`src/rtl/qsys_sysid_pkg.sv`:
```
// Shared constants for the system-ID/health slave: register map, CTRL bit positions, bus width.
package qsys_sysid_pkg;

  localparam int unsigned DATA_W = 32;

  localparam logic [2:0] ADDR_ID        = 3'd0;
  localparam logic [2:0] ADDR_TIMESTAMP = 3'd1;
  localparam logic [2:0] ADDR_SCRATCH   = 3'd2;
  localparam logic [2:0] ADDR_UPTIME_LO = 3'd3;
  localparam logic [2:0] ADDR_UPTIME_HI = 3'd4;
  localparam logic [2:0] ADDR_SECONDS   = 3'd5;
  localparam logic [2:0] ADDR_CTRL      = 3'd6;
  localparam logic [2:0] ADDR_RSVD      = 3'd7;

  localparam int unsigned CTRL_CLEAR_BIT = 0;
  localparam int unsigned CTRL_WRAP_BIT  = 1;

endpackage

```
`src/rtl/sysid_uptime_counter.sv`:
```
// Free-running 64-bit uptime, one-second prescaler, seconds counter and sticky seconds-wrap flag.
module sysid_uptime_counter #(
  parameter int unsigned CLK_FREQ_HZ = 50_000_000
) (
  input  logic        clock,
  input  logic        reset_n,
  input  logic        clear,
  input  logic        wrap_clr,
  output logic [63:0] uptime,
  output logic [31:0] seconds,
  output logic        wrap_flag
);

  localparam int unsigned PRESC_W = $clog2(CLK_FREQ_HZ);
  localparam logic [PRESC_W-1:0] PRESC_MAX = PRESC_W'(CLK_FREQ_HZ - 1);

  logic [63:0]        uptime_q, uptime_d;
  logic [PRESC_W-1:0] presc_q, presc_d;
  logic [31:0]        seconds_q, seconds_d;
  logic               wrap_q, wrap_d;
  logic               tick;

  always_comb begin
    tick      = (presc_q == PRESC_MAX);
    uptime_d  = uptime_q + 64'd1;
    presc_d   = tick ? '0 : presc_q + PRESC_W'(1);
    seconds_d = seconds_q + 32'(tick);
    wrap_d    = wrap_q;
    if (wrap_clr) begin
      wrap_d = 1'b0;
    end
    // A wrap happening on the clear edge is still reported.
    if (tick && (seconds_q == '1)) begin
      wrap_d = 1'b1;
    end
    if (clear) begin
      uptime_d  = '0;
      presc_d   = '0;
      seconds_d = '0;
    end
  end

  always_ff @(posedge clock or negedge reset_n) begin
    if (!reset_n) begin
      uptime_q  <= '0;
      presc_q   <= '0;
      seconds_q <= '0;
      wrap_q    <= 1'b0;
    end else begin
      uptime_q  <= uptime_d;
      presc_q   <= presc_d;
      seconds_q <= seconds_d;
      wrap_q    <= wrap_d;
    end
  end

  assign uptime    = uptime_q;
  assign seconds   = seconds_q;
  assign wrap_flag = wrap_q;

endmodule

```
`src/rtl/qsys_sysid_ext.sv`:
```
// Avalon-MM system-ID/health slave: ID, build timestamp, scratch, coherent uptime, seconds, CTRL.
module qsys_sysid_ext
  import qsys_sysid_pkg::*;
#(
  parameter logic [31:0] ID          = 32'h0000_0000,
  parameter logic [31:0] TIMESTAMP   = 32'd1375083247,
  parameter int unsigned CLK_FREQ_HZ = 50_000_000
) (
  input  logic              clock,
  input  logic              reset_n,
  input  logic [2:0]        address,
  input  logic              read,
  input  logic              write,
  input  logic [DATA_W-1:0] writedata,
  input  logic [3:0]        byteenable,
  output logic [DATA_W-1:0] readdata,
  output logic              readdatavalid
);

  logic [DATA_W-1:0] scratch_q, scratch_d;
  logic [DATA_W-1:0] snap_q;
  logic [DATA_W-1:0] rdata_d;
  logic [DATA_W-1:0] ctrl_rd;
  logic [63:0]       uptime;
  logic [31:0]       seconds;
  logic              wrap_flag;
  logic              wr_ctrl, clear, wrap_clr;

  sysid_uptime_counter #(
    .CLK_FREQ_HZ(CLK_FREQ_HZ)
  ) u_cnt (
    .clock    (clock),
    .reset_n  (reset_n),
    .clear    (clear),
    .wrap_clr (wrap_clr),
    .uptime   (uptime),
    .seconds  (seconds),
    .wrap_flag(wrap_flag)
  );

  always_comb begin
    wr_ctrl   = write && (address == ADDR_CTRL);
    clear     = wr_ctrl && writedata[CTRL_CLEAR_BIT];
    wrap_clr  = wr_ctrl && writedata[CTRL_WRAP_BIT];
    scratch_d = scratch_q;
    for (int i = 0; i < 4; i++) begin
      if (write && (address == ADDR_SCRATCH) && byteenable[i]) begin
        scratch_d[8*i +: 8] = writedata[8*i +: 8];
      end
    end
  end

  // Read mux uses pre-edge register values, so a same-cycle write is not visible yet.
  always_comb begin
    ctrl_rd                = '0;
    ctrl_rd[CTRL_WRAP_BIT] = wrap_flag;
    unique case (address)
      ADDR_ID:        rdata_d = ID;
      ADDR_TIMESTAMP: rdata_d = TIMESTAMP;
      ADDR_SCRATCH:   rdata_d = scratch_q;
      ADDR_UPTIME_LO: rdata_d = uptime[31:0];
      ADDR_UPTIME_HI: rdata_d = snap_q;
      ADDR_SECONDS:   rdata_d = seconds;
      ADDR_CTRL:      rdata_d = ctrl_rd;
      ADDR_RSVD:      rdata_d = '0;
      default:        rdata_d = '0;
    endcase
  end

  always_ff @(posedge clock or negedge reset_n) begin
    if (!reset_n) begin
      scratch_q     <= '0;
      snap_q        <= '0;
      readdata      <= '0;
      readdatavalid <= 1'b0;
    end else begin
      scratch_q     <= scratch_d;
      readdatavalid <= read;
      if (read) begin
        readdata <= rdata_d;
      end
      // Latch the high word together with the low-word read so the pair is coherent.
      if (read && (address == ADDR_UPTIME_LO)) begin
        snap_q <= uptime[63:32];
      end
    end
  end

endmodule

```
`config.mk`:
```
export PLATFORM = asap7
export DESIGN_NAME = qsys_sysid_ext
export DESIGN_NICKNAME = d
export VERILOG_FILES = /design/src/rtl/qsys_sysid_pkg.sv /design/src/rtl/sysid_uptime_counter.sv /design/src/rtl/qsys_sysid_ext.sv
export SDC_FILE = /design/constraint.sdc
export NUM_CORES = 1
export LEC_CHECK = 0
export BUFFER_PORTS_ARGS = -buffer_cell BUFx2_ASAP7_75t_R
export CORE_AREA = 1 1 20.4 20.6
export CORNER = BC
export CTS_CLUSTER_SIZE = 12
export DETAILED_ROUTE_END_ITERATION = 8
export DIE_AREA = 0 0 21.4 21.6
export GPL_TIMING_DRIVEN = 1
export SETUP_SLACK_MARGIN = 15.0
export SLEW_MARGIN = 20
export SYNTH_ARGS = -nofsm -noshare
export SYNTH_HDL_FRONTEND = slang
export SYNTH_SLANG_ARGS = --single-unit
```
`constraint.sdc`:
```
# times in ps, capacitances in fF
create_clock -name clock -period 400 [get_ports clock]
set_clock_uncertainty 15 [all_clocks]
set_input_delay 40 -clock clock [delete_from_list [all_inputs] [get_ports clock]]
set_output_delay 40 -clock clock [all_outputs]
set_load 0.5 [all_outputs]
```
# Yosys cells after proc, flatten, opt, wreduce, memory -nomap -nowiden
# Cells that the tools add are included.
[word_totals]
output_inout_bits = 33
wordCells = 43
latchBits = 0
inputBits = 43
mem_bits_ro = 0
ramBits = 0
memories = 0
register_bits = 220
[classes]
bitwise = 0
div = 0
add_sub_neg = 3
reduce_logical = 13
n_mul = 0
n_lt_le_gt_ge = 0
shift = 0
eq_ne = 9
muxes = 7
[op_table]
columns = ["cell", "n"]
rows = [
  ["$pmux W32 S7", 1],
  ["$add A64 B1 Y64 const B", 1],
  ["$mux W64", 1],
  ["$mux W26", 2],
  ["$add A32 B1 Y32", 1],
  ["$eq A32 B32 Y1 const B", 1],
  ["$mux W32", 1],
  ["$add A26 B1 Y26 const B", 1],
  ["$eq A26 B26 Y1 const B", 1],
  ["$eq A3 B3 Y1 const B", 4],
  ["$logic_and A1 B1 Y1", 10],
  ["$eq A3 B2 Y1 const B", 2],
  ["$eq A3 B1 Y1 const B", 1],
  ["$logic_not A3 Y1", 1],
  ["$mux W1", 2],
  ["$reduce_bool A2 Y1", 1],
  ["$reduce_or A2 Y1", 1],
]

# Logic depth before layout (Yosys ltp)
# Gate-level depths: netlist of the first run.
[logic_depth]
ltp_word = 5
ltp_mapped = 9
depth_no_buf = 6

# Modules after synthesis
# A second synthesis of the first run with hierarchy kept.
[unflattened]
cells_unflattened = 1187
hier_area_um2 = 172.715
[modules_own_cells]
columns = ["mod", "cells_each", "area_per_inst_um2", "instances", "seq_area_each_um2"]
rows = [
  ["sysid_uptime_counter", 659, 95.557, 1, 46.627],
  ["qsys_sysid_ext", 528, 77.157, 1, 36.771],
]

# Worst setup path before layout of the first run
# OpenSTA, ideal clock, no wires.
[synth_path]
path_type = "flip-flop to flip-flop"
from = "register u_cnt.uptime_q[0], in the netlist u_cnt.uptime[0]"
to = "register u_cnt.uptime_q[55], in the netlist u_cnt.uptime[55]"
required_ps = 370.4
path_stages_with_launch = 10
synth_period_minus_slack_ps = 298.9
setup_time_ps = 14.6
setup_slack_ps = 101.1
arrival_time_ps = 269.3
n_path_buf = 3
cell_sequence = "DFFASRHQNx1 -> OR5x1 -> BUFx3 -> OR3x1 -> BUFx3 -> OR4x1 -> BUFx3 -> OR3x1 -> XOR2x2 -> AND2x2"
[synth_between]
elab_chain_len = 2
[synth_lines]
columns = ["element", "line", "source"]
rows = [
  ["from (decl)", "sysid_uptime_counter.sv:17", "logic [63:0] uptime_q, uptime_d;"],
  ["from (signal assigned)", "sysid_uptime_counter.sv:50", "uptime_q <= uptime_d;"],
  ["$add A64 B1 Y64", "sysid_uptime_counter.sv:25", "uptime_d = uptime_q + 64'd1;"],
  ["$mux W64", "sysid_uptime_counter.sv:36", "if (clear) begin"],
  ["via u_cnt.uptime_d[55]", "sysid_uptime_counter.sv:17", ""],
]
# The timed path passes the listed nets, and every way through them passes these cells.
# A chain may end at the register's enable or synchronous reset.

# Worst setup path in the final report of the first run
[layout_path]
from = "register u_cnt.uptime_q[0], in the netlist u_cnt.uptime[0]"
to = "register u_cnt.uptime_q[51], in the netlist u_cnt.uptime[51]"
# Same word-level chain as after synthesis.

==> summary.md, run 1 <==
| Metric | Value |
|---|---|
| Largest net degree at the start of global routing | `63` |
| CP required | `approximately 440 ps` |
| First-pass GRT wire length | `6180 um` |
| Ratio of cells with drive above 1 in the final layout | `between 30% and 40%` |
| Crit Path Category | `register to register` |
| Core box area | `between 300 and 400 um2` |
| Worst Hold Launch | `byteenable[2]` |
| Cell count after synthesis | `around 1,100` |
| Number of global-route vias before repair | `10,600` |
| Final nets | `approximately 1,500` |
| Tot Pwr | `roughly 2 mW` |
| R2r startpoint | `u_cnt.uptime[0]` |
| Fin cells | `1,657` |
| Dpl hpwl | `between 2000 and 3000 um` |
| Crit path from | `u_cnt.uptime[0]` |
| Synth Register Bits | `220` |
| Number of fill cells | `roughly 1,900` |
| Final setup viols | `0` |
| CTS tree | `done` |
| Inst Count DP | `between 1,000 and 1,500` |
| Worst-Skew Late Latency | `between 70 and 80 ps` |
| Worst hold path cell count | `4` |
| Fin. Hold Viols | `0` |
| Crit. End Element | `register` |
| Fmax | `between 2000 and 3000 MHz` |
| Total CTS buffers | `27` |
| Worst Hold Class | `input pin to register` |
| Clock-pin slew on the worst setup and hold paths | `13 ps` |
| Ys async rst share | `between 90% and 100%` |
| Pwr dens | `around 9900 nW/um2` |
| Most common cell after layout, fill and taps aside | `BUFx2` |
| Slew Limit Headroom | `between 30 and 40%` |
| Initial Utilization | `between 40% and 50%` |
| Worst r2r path cells | `6` |
| Final worst path period need | `between 300 and 400 ps` |
| Gr usage total | `approximately a tenth` |
| Routed wire per std cell | `~2.5 um` |
| Syn avg cell area | `roughly 0.15 um2` |
| Ranking of synthesized cells by area | `DFFASRHQNx1 50%, NAND2x1 4.8%, AND3x1 4.4%` |
| Total gr overflow | `0` |
| Ys Warns | `1` |
| Clock sinks | `220` |
| Post-synthesis cell type count | `33` |
| Crit-path max FO | `13` |
| Commonest cells after routing, fill and taps aside | `222 x BUFx2, 220 x DFFASRHQNx1, 220 x TIEHIx1, 90 x NAND2x1, 84 x AND3x1` |
| Iteration-0 DRC Markers | `between 300 and 400` |
| Antenna diodes | `0` |
| CP startpoint kind | `register` |
| Pre-CTS WS | `between 60 and 70 ps` |
| Vias | `12,400` |
| Max Slew Vio Count | `0` |
| Pre-antenna DRT Iters | `4` |
| Final period utilization | `a little under nine tenths` |
| Clock tree buffer depth | `3` |
| Sequential fraction of the synthesis area | `50.2%` |
| RSZ-0062 raised after global routing | `no` |
| R2r setup slk | `57 ps` |
| Worst hold margin | `between 10 and 15 ps` |
| Synthesized cell area | `approximately 170 um2` |
| Vias per cell | `approximately 7.5` |
| H-tree levels | `1` |
| Detail Route Antenna Nets | `0` |
| Die X | `21.4 um` |
| Setup repair bufs after CTS | `0` |
| Most used flip-flop cell after synthesis | `DFFASRHQNx1` |
| CP arrival | `between 300 and 400 ps` |
| Cell Area, Placed | `182 um2` |
| Top-Level Pins | `76` |
| Final TNS setup | `0 ps` |
| # DRC | `0` |
| Root buffer cell | `BUFx4` |
| Final setup margin | `57.0 ps` |
| Top-area cell type share of the netlist area | `between 50% and 60%` |
| Die area | `roughly 460 um2` |
| Worst-margin pin slew | `~210 ps` |
| Synth-to-layout area growth | `20.6%` |
| Design area | `200 um2` |
| Max-Cap Viols | `0` |
| Post-layout util | `a little over half` |
| RePlAce Congestion | `between 0.5 and 0.6` |
| Die outline height | `21.6 um` |
| # port buffers | `75` |
| LEAKAGE | `roughly 94 nW` |
| Peak supply drop | `roughly 0.0034 V` |
| Run status | `completed` |
| Core Rows | `~70` |
| Total Wirelength | `about 4100 um` |
| Area leader, netlist | `DFFASRHQNx1` |
-- synth_stat cells, drive strengths merged (19+ instances only) --
master	count
AND2	71
AND3	84
AO21	19
AOI21	52
BUF	60
DFFASRHQN	220
INV	62
NAND2	91
OA21	70
OA211	25
OA22	29
OAI21	36
OR2	33
OR3	80
OR4	45
OR5	19
-- worst paths after layout --
kind	end
setup / recovery	u_cnt.uptime[51]
setup reg to reg	u_cnt.uptime[51]
min in group asynchronous	u_cnt.seconds[19]
hold / removal	scratch_q[20]
hold reg to reg	snap_q[2]
max in group asynchronous	scratch_q[15]
-- logic make-up after synthesis --
logic type	count (synthesis)	share of synthesized area (%)
buf+inv	122	4.33
flops	220	50.2
other cells	1	0.0263
simple gates	453	25.0
compound gates	257	18.1
xor+xnor	24	2.32
-- registers in the layout, summed over array words and instances, names as in the netlist --
register / flops
u_cnt.wrap_flag: 1
readdata: 32
readdatavalid: 1
u_cnt.uptime: 64
u_cnt.presc_q: 26
u_cnt.seconds: 32
snap_q: 32
scratch_q: 32
-- worst max-delay path, stage by stage (launching register included) --
cell	delay, ps
DFFASRHQNx1	56
OR5x1	53
OR3x1	42
OR4x1	62
OR3x1	46
OR4x1	35
AOI21x1	10
-- cell type report --
cell class | instances | area [um2] | share of cell area (%)
Sequential cell | 220 | 83.4 | 41.6
Multi-Input combinational cell | 734 | 75.6 | 37.7
Timing Repair Buffer | 229 | 17.3 | 8.62
Tie cell | 220 | 9.62 | 4.80
Clock buffer | 45 | 7.35 | 3.67
Tap cell | 144 | 4.20 | 2.10
Inverter | 62 | 2.71 | 1.35
Clock inverter | 3 | 0.219 | 0.109
-- layer usage --
metal / vias to the layer above / GRT usage (%) / wire length, um / part of all wire, %
M7: - / 0 / 0 / 0
M6: 0 / 0 / 0 / 0
M5: 0 / 1.64 / 73 / 1.8
M4: 73 / 1.87 / 397 / 9.7
M3: 772 / 21.1 / 1980 / 48
M2: 7092 / 27.3 / 1650 / 40
M1: 4419 / - / - / -
-- timing repair --
action	CTS	global route
resized for setup	0	0
endpoints found under the hold margin	136	0
hold buffers	141	0
-- power by group --
| part | switching, mW | leakage [nW] | internal, mW |
|---|---|---|---|
| logic | 0.163 | 63.3 | 0.212 |
| clock network | 0.307 | 6.54 | 0.476 |
| registers | 0.0975 | 24.3 | 0.733 |
Power figures use the tool's default switching activity.
==> run 2: changes to the inputs <==
--- a/config.mk
+++ b/config.mk
@@ -6,12 +6,13 @@
 export NUM_CORES = 1
 export LEC_CHECK = 0
 export BUFFER_PORTS_ARGS = -buffer_cell BUFx2_ASAP7_75t_R
-export CORE_AREA = 1 1 20.4 20.6
+export CORE_AREA = 1 1 19.8 20
 export CORNER = BC
 export CTS_CLUSTER_SIZE = 12
 export DETAILED_ROUTE_END_ITERATION = 8
-export DIE_AREA = 0 0 21.4 21.6
+export DIE_AREA = 0 0 20.8 21
 export GPL_TIMING_DRIVEN = 1
+export PLACE_DENSITY = 0.67
 export SETUP_SLACK_MARGIN = 15.0
 export SLEW_MARGIN = 20
 export SYNTH_ARGS = -nofsm -noshare
==> run 2 against run 1 <==
  * Clock power fell by 7.5%
  * Register-to-register slack improved by 5 ps
  * Clock-buffer cell count decreased by 1
  * Die area down 5.5%
  * Non-clock buffer count down 6
==> summary.md, run 2 (same netlist as run 1, synthesis figures left out) <==
| Metric | Value |
|---|---|
| Crit-path max FO | `13` |
| Clock sinks | `220` |
| Core Rows | `70` |
| Core box area | `approximately 350 um2` |
| Max-Cap Viols | `0` |
| Die X | `approximately 21 um` |
| Max Slew Vio Count | `0` |
| Final period utilization | `between 80% and 90%` |
| Vias per cell | `roughly 7.5` |
| Hold Path End | `scratch_q[20]` |
| Final nets | `around 1,500` |
| Final worst path period need | `approximately 340 ps` |
| Cell Area, Placed | `~180 um2` |
| Iteration-0 DRC Markers | `roughly 290` |
| Final TNS setup | `0 ps` |
| CP required | `roughly 440 ps` |
| H-tree levels | `1` |
| Crit. End Element | `register` |
| Die outline height | `~21 um` |
| Setup repair bufs after CTS | `0` |
| CP startpoint kind | `register` |
| Peak supply drop | `0.00267 V` |
| Design area | `199 um2` |
| Total CTS buffers | `26` |
| Post-layout util | `between 50 and 60%` |
| Number of global-route vias before repair | `roughly 11,000` |
| R2r startpoint | `u_cnt.uptime[0]` |
| Antenna diodes | `0` |
| RSZ-0062 raised after global routing | `no` |
| Final setup viols | `0` |
| CTS tree | `done` |
| Routed wire per std cell | `approximately 2.4 um` |
| Crit Path Category | `register to register` |
| RePlAce Congestion | `between 0.6 and 0.7` |
| Top-Level Pins | `76` |
| R2r setup slk | `between 60 and 70 ps` |
| Total gr overflow | `0` |
| Worst-margin pin slew | `roughly 240 ps` |
| Worst Hold Launch | `writedata[20]` |
| Fin. Hold Viols | `0` |
| Tot Pwr | `1.93 mW` |
| Gr usage total | `a little over a tenth` |
| Commonest cells after routing, fill and taps aside | `220 x BUFx2, 220 x DFFASRHQNx1, 220 x TIEHIx1, 90 x NAND2x1, 84 x AND3x1` |
| # port buffers | `between 70 and 80` |
| Inst Count DP | `~1,500` |
| Die area | `about 440 um2` |
| Detail Route Antenna Nets | `0` |
| Area of the multi-input gates | `75.6 um2` |
| Worst-Skew Late Latency | `around 73 ps` |
| Worst hold path cell count | `5` |
| Fmax | `between 2000 and 3000 MHz` |
| Worst r2r path cells | `6` |
| Largest net degree at the start of global routing | `76` |
| Dpl hpwl | `about 2800 um` |
| Synth-to-layout area growth | `19.7%` |
| Slew Limit Headroom | `about a quarter` |
| Run status | `completed` |
| Ratio of cells with drive above 1 in the final layout | `roughly a third` |
| Worst hold margin | `around 2.9 ps` |
| Final setup margin | `a little over 60 ps` |
| First-pass GRT wire length | `just over 6000 um` |
| Number of flip-flops under the largest register name | `64` |
| # DRC | `0` |
| Number of fill cells | `around 1,800` |
| Pre-antenna DRT Iters | `4` |
| Worst Hold Class | `input pin to register` |
| LEAKAGE | `just over 90 nW` |
| Clock tree buffer depth | `3` |
| Initial Utilization | `between 40 and 50%` |
| CP arrival | `around 380 ps` |
| Pwr dens | `slightly below 10,000 nW/um2` |
| Worst R2R End | `u_cnt.uptime[51]` |
| Root buffer cell | `BUFx4` |
| Register area | `83.4 um2` |
| Vias | `about 12,000` |
| Clock-pin slew on the worst setup and hold paths | `12 ps` |
| Fin cells | `between 1,500 and 2,000` |
| Total Wirelength | `approximately 4000 um` |
| Pre-CTS WS | `around 71 ps` |
[run 2: layout make-up]
cell class                      count  share of cell area [%]
Tie cell                          220                    4.84
Sequential cell                   220                    41.9
Clock buffer                       44                    3.42
Clock inverter                      1                  0.0367
Inverter                           62                    1.36
Tap cell                          140                    2.05
Timing Repair Buffer              223                    8.33
Multi-Input combinational cell    734                    38.0
[run 2: worst max path at each step]
stage,from,to,slack [ps],cells past startpoint
after floorplan,u_cnt.uptime[0],u_cnt.uptime[55],101,9
after global placement,u_cnt.uptime[0],u_cnt.uptime[51],75,6
after detailed placement,u_cnt.uptime[0],u_cnt.uptime[51],71,6
after CTS,u_cnt.uptime[0],u_cnt.uptime[51],64,6
after global routing,u_cnt.uptime[0],u_cnt.uptime[51],52,6
final,u_cnt.uptime[0],u_cnt.uptime[51],62,6
[run 2: power by group]
part / switching (mW) / leakage, nW / internal (mW)
combinational: 0.162 / 62.6 / 0.210
sequential: 0.0978 / 24.3 / 0.733
clock: 0.296 / 5.84 / 0.430
[run 2: critical path, cell delays in order (launching register included)]
cell	delay (ps)
DFFASRHQNx1	56
OR5x1	53
OR3x1	42
OR4x1	57
OR3x1	46
OR4x1	35
AOI21x1	10
[run 2: routing by layer]
metal  wire (um)  up-vias  GRT usage [%]
M7             0        -              0
M6             0        0              0
M5            84        0           1.99
M4           387       67           1.56
M3          2030      789           23.1
M2          1490     7048           26.8
M1             -     4403              -
[run 2: what timing repair did]
action | CTS | global route
gates resized for setup | 0 | 0
hold buffers | 137 | 0
hold endpoints to repair | 117 | 0
==> run 3: changes to the inputs <==
--- a/config.mk
+++ b/config.mk
@@ -12,7 +12,7 @@
 export DETAILED_ROUTE_END_ITERATION = 8
 export DIE_AREA = 0 0 20.8 21
 export GPL_TIMING_DRIVEN = 1
-export PLACE_DENSITY = 0.67
+export PLACE_DENSITY = 0.69
 export SETUP_SLACK_MARGIN = 15.0
 export SLEW_MARGIN = 20
 export SYNTH_ARGS = -nofsm -noshare
==> constraint.sdc (replaced) <==
# times in ps, capacitances in fF
create_clock -name clock -period 310 [get_ports clock]
set_clock_uncertainty 15 [all_clocks]
set_input_delay 31 -clock clock [delete_from_list [all_inputs] [get_ports clock]]
set_output_delay 31 -clock clock [all_outputs]
set_load 0.5 [all_outputs]
==> run 3 against run 2 <==
  * Critical path depth is the same
  * Non-clock buffer count grew 37
  * Design area up 1.8%
  * Setup slack got worse by 42 ps
  * First-iteration DRC count shrank 5.6%
  * Sequential cell count unchanged
  * Clock power up 32%
  * Die area unchanged
  * Clock-buffer cell count grew 4
  * Total power is 31% higher
  * Sequential power increased by 29%
  * Maximum frequency up 16%
  * Critical endpoint is now u_cnt.seconds[6]
==> summary.md, run 3 (same netlist as run 1, synthesis figures left out) <==
| Metric | Value |
|---|---|
| Number of fill cells | `about 1,700` |
| Top cell by count, worst path | `OR4x1` |
| Peak supply drop | `between 0.003 and 0.004 V` |
| Clock tree buffer depth | `3` |
| Core Rows | `70` |
| Root buffer cell | `BUFx4` |
| CTS tree | `done` |
| Crit. End Element | `register` |
| Top sig layer | `M5` |
| Initial Utilization | `about 47%` |
| Fin cells | `1,684` |
| Die area | `approximately 440 um2` |
| Slowest-stage cell, CP | `OR5x2` |
| Inst Count DP | `about 1,500` |
| Final setup margin | `between 15 and 20 ps` |
| LEAKAGE | `97.0 nW` |
| Setup repair bufs after CTS | `0` |
| Worst hold margin | `1.79 ps` |
| Clock-pin slew on the worst setup and hold paths | `between 10 and 15 ps` |
| # port buffers | `between 70 and 80` |
| Core box area | `about 350 um2` |
| Delay-heaviest family, CP | `simple AND/OR/NAND/NOR gates` |
| # DRC | `0` |
| Pre-CTS WS | `about 22 ps` |
| Final TNS setup | `0 ps` |
| Tot Pwr | `2.53 mW` |
| Max Slew Vio Count | `0` |
| Die X | `~21 um` |
| Vias per cell | `approximately 7.4` |
| M4 wire length | `462 um` |
| Crit Path Category | `register to register` |
| RSZ-0062 raised after global routing | `no` |
| Fmax | `3440 MHz` |
| Number of global-route vias before repair | `about 11,000` |
| Total CTS buffers | `26` |
| Vias | `approximately 12,000` |
| M3 WL | `roughly 2100 um` |
| Worst-margin pin slew | `approximately 240 ps` |
| Top-Level Pins | `between 70 and 80` |
| Largest net degree at the start of global routing | `65` |
| RePlAce Congestion | `roughly 0.6` |
| Pwr dens | `about 12,000 nW/um2` |
| Clock sinks | `between 200 and 250` |
| Max-Cap Viols | `0` |
| Worst-Skew Late Latency | `between 70 and 80 ps` |
| Commonest cells after routing, fill and taps aside | `237 x BUFx2, 220 x DFFASRHQNx1, 220 x TIEHIx1, 90 x NAND2x1, 84 x AND3x1` |
| Total gr overflow | `0` |
| Cell Chain, Critical Path | `OR4x1 > OR4x1 > OR4x1 > OR5x2 > XOR2x2 > AND2x2` |
| Final worst path period need | `291 ps` |
| First-pass GRT wire length | `6080 um` |
| CP arrival | `between 300 and 400 ps` |
| Pre-antenna DRT Iters | `4` |
| Antenna diodes | `0` |
| Routed wire per std cell | `around 2.4 um` |
| H-tree levels | `1` |
| Detail Route Antenna Nets | `0` |
| CP startpoint kind | `register` |
| Most common cell after layout, fill and taps aside | `BUFx2` |
| Worst path bufs/invs | `0` |
| CP required | `between 300 and 400 ps` |
| Ratio of cells with drive above 1 in the final layout | `between 30 and 40%` |
| Final period utilization | `93.8%` |
| Die outline height | `21 um` |
| Fin. Hold Viols | `0` |
| Crit-path max FO | `8` |
| Iteration-0 DRC Markers | `269` |
| Wl on M2 | `1450 um` |
| Number of flip-flops under the largest register name | `64` |
| Worst Hold Class | `input pin to asynchronous set/reset pin` |
| Dpl hpwl | `2830 um` |
| Slew Limit Headroom | `between 20% and 30%` |
| Gr usage total | `~11%` |
| Total Wirelength | `roughly 4000 um` |
| Run status | `completed` |
| Worst path max stage delay | `approximately 55 ps` |
| Final nets | `roughly 1,600` |
| Final setup viols | `0` |
| Synth-to-layout area growth | `21.9%` |
-- run 3: power breakdown --
part | total (mW) | switching [mW] | leakage [nW] | internal (mW)
Clock | 0.954 | 0.379 | 6.03 | 0.575
Sequential | 1.07 | 0.121 | 24.3 | 0.946
Combinational | 0.505 | 0.221 | 66.7 | 0.284
-- run 3: routing by layer --
layer / global-route usage (%) / vias up
M1: - / 4480
M7: 0 / -
M6: 0 / 0
M5: 1.51 / 0
M3: 22.9 / 947
M4: 1.83 / 50
M2: 27.0 / 7008
-- run 3: final timing paths --
check                             startpoint          endpoint  slack, ps  cells past startpoint
min in group clock              writedata[2]      scratch_q[2]          4                      6
setup reg to reg           u_cnt.presc_q[20]  u_cnt.seconds[6]         19                      6
hold reg to reg                 readdata[21]      readdata[21]         24                      1
max in group asynchronous            reset_n  u_cnt.presc_q[5]        182                      5
hold / removal                       reset_n      readdata[23]          2                      5
setup / recovery           u_cnt.presc_q[20]  u_cnt.seconds[6]         19                      6
-- run 3: metrics by stage --
stage	cell area [um2]	utilization [%]
global route	202	57.2
CTS	202	57.0
finish	202	57.2
detailed placement	184	52.0
floorplan	176	-
global placement	184	52.0
-- run 3: worst min-delay path, delay by kind of cell --
kind | cells | cell delay (ps)
buffers and inverters | 5 | 80
-- run 3: final cells by class --
class	count	area, um2	share of cell area [%]
sequential	220	83.4	41.2
clock buffer	48	7.17	3.54
multi-input combinational	734	75.6	37.3
tap	140	4.08	2.02
tie	220	9.62	4.75
timing repair buffer	260	19.9	9.81
inverter	62	2.71	1.34
-- run 3: repair_timing --
action	4_1_cts	5_1_grt
endpoints found under the hold margin	136	5
hold buffers	146	6
setup endpoints to repair	0	2
gates resized for setup	0	2
